<file path="config.mk">
export PLATFORM = asap7
export DESIGN_NAME = branch_predictor_btb
export DESIGN_NICKNAME = d
export VERILOG_FILES = /design/src/rtl/branch_predictor_btb_pkg.sv /design/src/rtl/branch_predictor_btb_sat_counter.sv /design/src/rtl/branch_predictor_btb.sv
export SDC_FILE = /design/constraint.sdc
export NUM_CORES = 2
export LEC_CHECK = 0
export ABC_CLOCK_PERIOD_IN_PS = 2240
export BUFFER_PORTS_ARGS = -buffer_cell BUFx2_ASAP7_75t_R
export CAP_MARGIN = 0
export CORE_MARGIN = 3
export CORE_UTILIZATION = 30
export CORNER = BC
export DETAILED_ROUTE_END_ITERATION = 8
export PLACE_DENSITY = 0.54
export SETUP_SLACK_MARGIN = 30.0
export SYNTH_ARGS = -nofsm -noshare
export SYNTH_HDL_FRONTEND = slang
export SYNTH_SLANG_ARGS = --single-unit
</file>
<file path="constraint.sdc">
# times in ps, capacitances in fF
create_clock -name clk -period 2240 [get_ports clk]
set_input_delay 224 -clock clk [delete_from_list [all_inputs] [get_ports clk]]
set_output_delay 224 -clock clk [all_outputs]
set_load 2 [all_outputs]
</file>
<file path="src/rtl/branch_predictor_btb_pkg.sv">
// Shared constants and types for the BTB + 2-bit direction predictor.
// Default geometry plus the encoding of what an EX resolution does to the tables.
package branch_predictor_btb_pkg;

  localparam int BP_INDEX_BITS = 4;
  localparam int BP_TAG_BITS   = 8;
  localparam int BP_PC_WIDTH   = 32;
  localparam int BP_PERF_WIDTH = 32;

  localparam logic [1:0] CNT_SNT = 2'b00;
  localparam logic [1:0] CNT_WNT = 2'b01;
  localparam logic [1:0] CNT_WT  = 2'b10;
  localparam logic [1:0] CNT_ST  = 2'b11;

  typedef enum logic [1:0] {
    UPD_NONE  = 2'd0,
    UPD_TRAIN = 2'd1,
    UPD_ALLOC = 2'd2
  } upd_e;

  // Hits always train; misses only allocate when the branch actually went somewhere.
  function automatic upd_e upd_sel(input logic vld, input logic hit, input logic act);
    if (!vld)     return UPD_NONE;
    else if (hit) return UPD_TRAIN;
    else if (act) return UPD_ALLOC;
    else          return UPD_NONE;
  endfunction

endpackage

</file>
<file path="src/rtl/branch_predictor_btb_sat_counter.sv">
// Saturating up/down counter step: next value of a direction counter.
// Holds at all-ones when incrementing and at zero when decrementing.
module branch_predictor_btb_sat_counter #(
  parameter int CNT_BITS = 2
) (
  input  logic [CNT_BITS-1:0] i_cnt,
  input  logic                i_inc,
  output logic [CNT_BITS-1:0] o_cnt
);

  always_comb begin
    o_cnt = i_cnt;
    if (i_inc) begin
      if (i_cnt != '1) o_cnt = i_cnt + CNT_BITS'(1);
    end else begin
      if (i_cnt != '0) o_cnt = i_cnt - CNT_BITS'(1);
    end
  end

endmodule

</file>
<file path="src/rtl/branch_predictor_btb.sv">
// Direct-mapped BTB with per-entry saturating direction counters.
// Same-cycle lookup for fetch; trains from the branch outcome resolved in EX.
module branch_predictor_btb
  import branch_predictor_btb_pkg::*;
#(
  parameter int INDEX_BITS = BP_INDEX_BITS,
  parameter int TAG_BITS   = BP_TAG_BITS,
  parameter int CNT_BITS   = 2,
  parameter int PC_WIDTH   = BP_PC_WIDTH,
  parameter int PERF_WIDTH = BP_PERF_WIDTH
) (
  input  logic                  clk,
  input  logic                  rst,
  input  logic [PC_WIDTH-1:0]   IF_PC,
  output logic                  Pred_Hit,
  output logic                  Pred_Taken,
  output logic [PC_WIDTH-1:0]   Pred_Target,
  input  logic                  EX_Branch,
  input  logic                  EX_Jump,
  input  logic [PC_WIDTH-1:0]   EX_PC,
  input  logic                  EX_Taken,
  input  logic [PC_WIDTH-1:0]   EX_Target,
  input  logic                  EX_Pred_Taken,
  input  logic [PC_WIDTH-1:0]   EX_Pred_Target,
  output logic                  Mispredict,
  output logic [PC_WIDTH-1:0]   Redirect_PC,
  output logic [PERF_WIDTH-1:0] Branch_Count,
  output logic [PERF_WIDTH-1:0] Miss_Count
);

  localparam int ENTRIES = 1 << INDEX_BITS;
  localparam int TAG_LO  = INDEX_BITS + 2;
  localparam int TAG_HI  = INDEX_BITS + TAG_BITS + 1;

  localparam logic [CNT_BITS-1:0] L_CNT_WNT = {1'b0, {(CNT_BITS-1){1'b1}}};
  localparam logic [CNT_BITS-1:0] L_CNT_WT  = {1'b1, {(CNT_BITS-1){1'b0}}};
  localparam logic [CNT_BITS-1:0] L_CNT_ST  = '1;

  logic                r_valid  [ENTRIES];
  logic [TAG_BITS-1:0] r_tag    [ENTRIES];
  logic [PC_WIDTH-1:0] r_target [ENTRIES];
  logic [CNT_BITS-1:0] r_cnt    [ENTRIES];
  logic [PERF_WIDTH-1:0] r_branch_cnt;
  logic [PERF_WIDTH-1:0] r_miss_cnt;

  logic [INDEX_BITS-1:0] w_if_idx, w_ex_idx;
  logic [TAG_BITS-1:0]   w_if_tag, w_ex_tag;
  logic                  w_if_hit, w_ex_hit;
  logic                  w_ex_vld, w_ex_act, w_mis;
  logic [CNT_BITS-1:0]   w_cnt_nxt;
  upd_e                  w_upd;
  logic [PC_WIDTH-TAG_HI:0] w_unused_pc;

  // Only the index/tag window of the fetch PC participates in lookup.
  assign w_unused_pc = {IF_PC[1:0], IF_PC[PC_WIDTH-1:TAG_HI+1]};

  assign w_if_idx = IF_PC[INDEX_BITS+1:2];
  assign w_if_tag = IF_PC[TAG_HI:TAG_LO];
  assign w_if_hit = r_valid[w_if_idx] && (r_tag[w_if_idx] == w_if_tag);

  assign Pred_Hit    = w_if_hit;
  assign Pred_Taken  = w_if_hit & r_cnt[w_if_idx][CNT_BITS-1];
  assign Pred_Target = w_if_hit ? r_target[w_if_idx] : '0;

  assign w_ex_idx = EX_PC[INDEX_BITS+1:2];
  assign w_ex_tag = EX_PC[TAG_HI:TAG_LO];
  assign w_ex_hit = r_valid[w_ex_idx] && (r_tag[w_ex_idx] == w_ex_tag);

  // A jump is always taken; if both strobes are high the jump interpretation wins.
  assign w_ex_vld = EX_Branch | EX_Jump;
  assign w_ex_act = EX_Jump | EX_Taken;
  assign w_mis    = w_ex_vld & ((w_ex_act != EX_Pred_Taken) |
                                (w_ex_act & (EX_Target != EX_Pred_Target)));

  assign Mispredict  = w_mis;
  assign Redirect_PC = !w_mis ? '0 : (w_ex_act ? EX_Target : EX_PC + PC_WIDTH'(4));

  assign w_upd = upd_sel(w_ex_vld, w_ex_hit, w_ex_act);

  branch_predictor_btb_sat_counter #(.CNT_BITS(CNT_BITS)) u_sat_cnt (
    .i_cnt (r_cnt[w_ex_idx]),
    .i_inc (w_ex_act),
    .o_cnt (w_cnt_nxt)
  );

  always_ff @(posedge clk or posedge rst) begin
    if (rst) begin
      for (int i = 0; i < ENTRIES; i++) begin
        r_valid[i]  <= 1'b0;
        r_tag[i]    <= '0;
        r_target[i] <= '0;
        r_cnt[i]    <= L_CNT_WNT;
      end
    end else begin
      case (w_upd)
        UPD_TRAIN: begin
          r_cnt[w_ex_idx] <= w_cnt_nxt;
          if (w_ex_act) r_target[w_ex_idx] <= EX_Target;
        end
        UPD_ALLOC: begin
          r_valid[w_ex_idx]  <= 1'b1;
          r_tag[w_ex_idx]    <= w_ex_tag;
          r_target[w_ex_idx] <= EX_Target;
          r_cnt[w_ex_idx]    <= EX_Jump ? L_CNT_ST : L_CNT_WT;
        end
        default: ;
      endcase
    end
  end

  always_ff @(posedge clk or posedge rst) begin
    if (rst) begin
      r_branch_cnt <= '0;
      r_miss_cnt   <= '0;
    end else begin
      if (w_ex_vld) r_branch_cnt <= r_branch_cnt + PERF_WIDTH'(1);
      if (w_mis)    r_miss_cnt   <= r_miss_cnt + PERF_WIDTH'(1);
    end
  end

  assign Branch_Count = r_branch_cnt;
  assign Miss_Count   = r_miss_cnt;

  a_ex_onehot: assert property (@(posedge clk) disable iff (rst) !(EX_Branch && EX_Jump));

endmodule
</file>
# After elaboration in Yosys (flattened, before gate mapping)
# Index checks and enable logic that the tools add are counted.
[classes]
n_eq_ne = 8
n_lt_le_gt_ge = 3
n_addsub = 5
reduce_logical = 6
n_bitwise = 9
mux = 46
[op_table]
columns = ["cell", "count"]
rows = [
  ["$pmux 512 s2", 1],
  ["$bwmux 512", 1],
  ["$mux 512", 1],
  ["$mux 32", 6],
  ["$bmux 32 s4", 1],
  ["$bwmux 128", 1],
  ["$demux 32 s4", 1],
  ["$add 32x1->32 const B", 2],
  ["$bmux 8 s4", 2],
  ["$bwmux 32", 2],
  ["$pmux 32 s2", 1],
  ["$mux 8", 5],
  ["$add 32x3->32 const B", 1],
  ["$demux 8 s4", 1],
  ["$ne 32x32->1", 1],
  ["$mux 2", 11],
  ["$bmux 2 s4", 2],
  ["$eq 8x8->1", 2],
  ["$or 16x16->16", 1],
  ["$ge 5x5->1 const B", 2],
  ["$not 4->5", 2],
  ["$bmux 1 s4", 2],
  ["$demux 2 s4", 1],
  ["$mux 1", 6],
  ["13 further kinds", 21],
]
[totals]
wordCells = 143
ff_bits = 752
input_bits = 134

# Longest topological paths before layout
[logic_depth]
depth_word = 11
mapped_depth = 15
ltp_nobuf = 9

# Hierarchy
# Synthesis repeated with hierarchy kept, for this count alone.
[unflattened]
hier_cells = 4632
hier_area_um2 = 635.426
[modules_own_cells]
columns = ["module", "instances", "cells_per_inst", "area_per_inst_um2"]
rows = [
  ["branch_predictor_btb", 1, 4629, 635.105],
  ["branch_predictor_btb_sat_counter", 1, 3, 0.321],
]

# Worst setup path after synthesis
# No wires, ideal clock.
[synth_path]
path_type = "input port to output port"
start = "in EX_PC[3]"
end = "out Redirect_PC[29]"
cell_stages = 12
slack_ps = 1499.1
arrival_time_ps = 516.9
t_required_ps = 2016.0
n_path_buf = 3
path_cell_list = "BUFx2 > BUFx3 > BUFx3 > AND5x2 > AND3x1 > AND2x2 > AND4x1 > AND2x2 > AND4x1 > XNOR2x2 > NAND2x1 > OA211x2"
[synth_via]
elab_chain_cells = 3
[synth_rtl]
columns = ["item", "line", "source"]
rows = [
  ["start: declaration", "branch_predictor_btb.sv:20", "input logic [PC_WIDTH-1:0] EX_PC,"],
  ["$add 32x3->32", "branch_predictor_btb.sv:76", "assign Redirect_PC = !w_mis ? '0 : (w_ex_act ? EX_Target : EX_PC + PC_WIDTH'(4));"],
  ["$mux 32 (2 in a row)", "branch_predictor_btb.sv:76", ""],
  ["end: declaration", "branch_predictor_btb.sv:26", "output logic [PC_WIDTH-1:0] Redirect_PC,"],
]
# No other way between the ends.

# Final worst setup path
[layout_path]
start = "in IF_PC[2]"
end = "out Pred_Target[15]"
[layout_via]
elab_chain_cells = 7
word_cells_on_any_way = 13
[layout_rtl]
columns = ["item", "line", "source"]
rows = [
  ["start: declaration", "branch_predictor_btb.sv:14", "input logic [PC_WIDTH-1:0] IF_PC,"],
  ["$not 4->5 (implied by the code) *", "branch_predictor_btb.sv:59, branch_predictor_btb.sv:63", ""],
  ["$bmux 8 s4", "branch_predictor_btb.sv:59", "assign w_if_hit = r_valid[w_if_idx] && (r_tag[w_if_idx] == w_if_tag);"],
  ["$mux 8 (implied by the code) (2 in a row)", "branch_predictor_btb.sv:59", ""],
  ["$eq 8x8->1", "branch_predictor_btb.sv:59", ""],
  ["$logic_and 1x1->1", "branch_predictor_btb.sv:59", ""],
  ["$mux 32 *", "branch_predictor_btb.sv:63", "assign Pred_Target = w_if_hit ? r_target[w_if_idx] : '0;"],
  ["end: declaration", "branch_predictor_btb.sv:17", "output logic [PC_WIDTH-1:0] Pred_Target,"],
]
# Mark *: on every way between the ends. The rest lies on a longest branch, timed or not. The select of a mux whose other input is x is not followed.

==> results.py <==
metrics = {
    "synth": {
        "netlist_instances": 4660,
        "ys_seq_elements": 752,
        "syn-mean-instance-area_um2": 0.138,
        "synth-main-ff-cell": "DFFASRHQNx1",
        "async_flop_share_pct": 100,
        "syn_area_um2": 644,
        "synth_cell_types": 37,
        "yosysSeqAreaShare_pct": 44.3,
        "synth_top_area_share_pct": 44.3,
        "yosys_warnings": 1,
        "synth_area_leader_cell": "DFFASRHQNx1",
        "synth_area_leaders": "DFFASRHQNx1 44%, NAND2x1 13%, OA21x2 11%",
    },
    "detailed_routing": {
        "drtIter0Drc": 1078,
        "wire_per_inst_um": 3.13,
        "route.m4.wl_mm": 1.71,
        "ant_nets": 0,
        "vias_per_cell": 7.99,
        "first_pass_iters": 4,
        "drc": 0,
        "dr_wl_m3_mm": 8.63,
        "vias": 46000,
        "wirelength_m2_mm": 7.16,
        "drt-total-wl_mm": 18.0,
    },
    "hold_path": {
        "hold_start": "r_valid[3]",
        "hp-class": "register to register",
    },
    "critical_path": {
        "path_common_cell": "OA211x2",
        "crit_chain": "BUFx8, INVx1, OA211x2, OR3x1, OA211x2, AO21x1, XNOR2x2, AND4x1, AND5x1, BUFx3, OA21x2, BUFx2",
        "cp_max_fo": 48,
        "crit_path_start": "IF_PC[2]",
        "slowest_delay_ps": 81,
        "start_kind": "input port",
        "required_ps": 2016,
        "end_kind": "primary output",
        "path_class": "input port to primary output",
        "r2r-start": "r_tag[64]",
        "cp.arrival_ps": 684,
        "crit_slowest_cell": "INVx1",
    },
    "grt": {
        "track_usage_pct": 7.60,
        "gr-total-overflow": 0,
        "grt_pass1_vias": 39100,
        "grt_max_degree": 128,
        "grt_pass1_wl_mm": 25.7,
    },
    "sta": {
        "rsz0062_at_grt": "false",
        "hold_ws_ps": 37.9,
        "setup_viol": 0,
        "relSlewSlack_pct": -20.8,
        "clock_skew_ps": 8.45,
        "slew_viol_final": 115,
        "period_share_pct": 40.5,
        "tns_ps": 0,
        "hold_viol": 0,
        "worstMarginPinSlew_ps": 386,
        "finalWorstPathRequiredPeriod_ps": 908,
        "max_freq_ghz": 1.10,
    },
    "clock_tree": {
        "cts-hold-fix-buffers": 0,
        "clock_path_buffers": 3,
        "cts_setup_buffers": 0,
        "cts-root-buf": "BUFx16f",
        "insertion_delay_ps": 75,
        "cts_buffers": 42,
        "cts_tree": "done",
        "htreeDepth": 2,
        "post_cts_resized": 0,
        "clock_sinks": 752,
        "clk_pin_slew_ps": 13,
    },
    "finish": {
        "syn2layout_area_growth_pct": 9.24,
        "fillerInstances": 9881,
        "final_common_cell": "NAND2x1",
        "diodes": 0,
        "final_cell_mix": "982 x NAND2x1, 752 x DFFASRHQNx1, 752 x TIEHIx1",
        "nNetsFinal": 5439,
        "drive_gt1_share_pct": 32.6,
    },
    "pwr": {
        "peakVddDrop_uv": 933,
        "power_density_nw_per_um2": 2420,
        "power_leakage_nw": 367,
    },
    "floorplan": {
        "start_util_pct": 30.3,
        "die_area_um2": 2740,
        "die_h_um": 52.3,
        "rows": 170,
        "die_w_um": 52.3,
        "core_um2": 2120,
        "boundaryPins": 265,
    },
    "outcome": {
        "failed_checks": "max-slew violations",
        "outcome": "complete, but fails checks",
    },
    "placed_design": {
        "place_congestion": 0.560,
        "io_buffers": 244,
        "place.detailed.hpwl_mm": 10.9,
    },
    "flow_run": {
        "maxCapViolations": 0,
    },
}
-- critical path: cells and delay by family --
kind                      cells  cell delay (ps)
buffers and inverters         4              164
AOI/OAI and AO/OA             4              147
and+or+nand+nor               3               68
xor gates and xnor gates      1               21
-- synth_stat cells (all sizes together) (6+ instances only) --
cell       number
AND2           32
AND3          109
AND4           16
AND5           10
AO21           79
AO22            6
AOI21           9
BUF           442
DFFASRHQN     752
INV           447
NAND2         982
NOR2           28
NOR3           16
OA21          715
OA211         424
OA31           16
OA33            6
OAI21         156
OR2            33
OR3           217
OR4            18
OR5            12
XNOR2         114
-- through the flow --
stage | area [um2] | worst slack, ps | cells | util (%) | power, mW
floorplan | 677 | 65.6 | 5411 | - | 1.21
global placement | 680 | 1351 | 5686 | 32.0 | 1.23
detailed placement | 680 | 1347 | 5686 | 32.0 | 1.23
CTS | 703 | 1347 | 5761 | 33.1 | 1.71
global route | 703 | 1318 | 5762 | 33.1 | 1.76
finish | 703 | 1332 | 5762 | 33.1 | 1.71
-- report_power, final --
group / total [mW] / internal (mW) / switching (mW)
registers: 0.738 / 0.635 / 0.103
clock network: 0.478 / 0.282 / 0.196
logic: 0.489 / 0.280 / 0.209
-- state kept, by name, indices dropped and copies added, names as in the netlist --
name          cells
Miss_Count       32
r_tag           128
r_valid          16
r_target        512
r_cnt            32
Branch_Count     32
-- final cells by class --
| class | count | area, um2 | area share [%] |
|---|---|---|---|
| clock buffers | 60 | 20.8 | 2.96 |
| clock inverters | 15 | 2.23 | 0.317 |
| inverters | 447 | 19.6 | 2.79 |
| multi-input cells | 3018 | 307 | 43.7 |
| flip-flops and latches | 752 | 285 | 40.5 |
| well taps | 426 | 12.4 | 1.77 |
| tie cells | 752 | 32.9 | 4.68 |
| repair buffers | 292 | 23.1 | 3.29 |
-- kinds of logic after synthesis --
| kind of cell | Yosys count | synth area share (%) |
|---|---|---|
| flip-flops | 752 | 44.3 |
| AO/OA/AOI/OAI | 1423 | 24.2 |
| AND/OR/NAND/NOR | 1475 | 20.5 |
| adder cells (fa/ha/maj) | 2 | 0.0408 |
| other | 1 | 0.00680 |
| XOR/XNOR | 118 | 2.94 |
| buffers and inverters | 889 | 8.07 |
-- routing by layer --
layer / global-route usage, % / up-vias
M7: 0 / -
M6: 0 / 0
M5: 1.40 / 4
M4: 2.07 / 272
M3: 15.2 / 2474
M2: 18.2 / 27200
M1: - / 16000
-- path summary, 6_finish.rpt --
path / endpoint / slack (ps) / cells after the start
max in group asynchronous: r_cnt[4] / 1773 / 4
setup reg to reg: r_tag[117] / 1759 / 10
hold reg to reg: r_valid[3] / 38 / 1
setup / recovery: Pred_Target[15] / 1332 / 12
hold / removal: r_valid[3] / 38 / 1
min in group asynchronous: r_target[421] / 171 / 2
(Power assumes the default switching activity.)
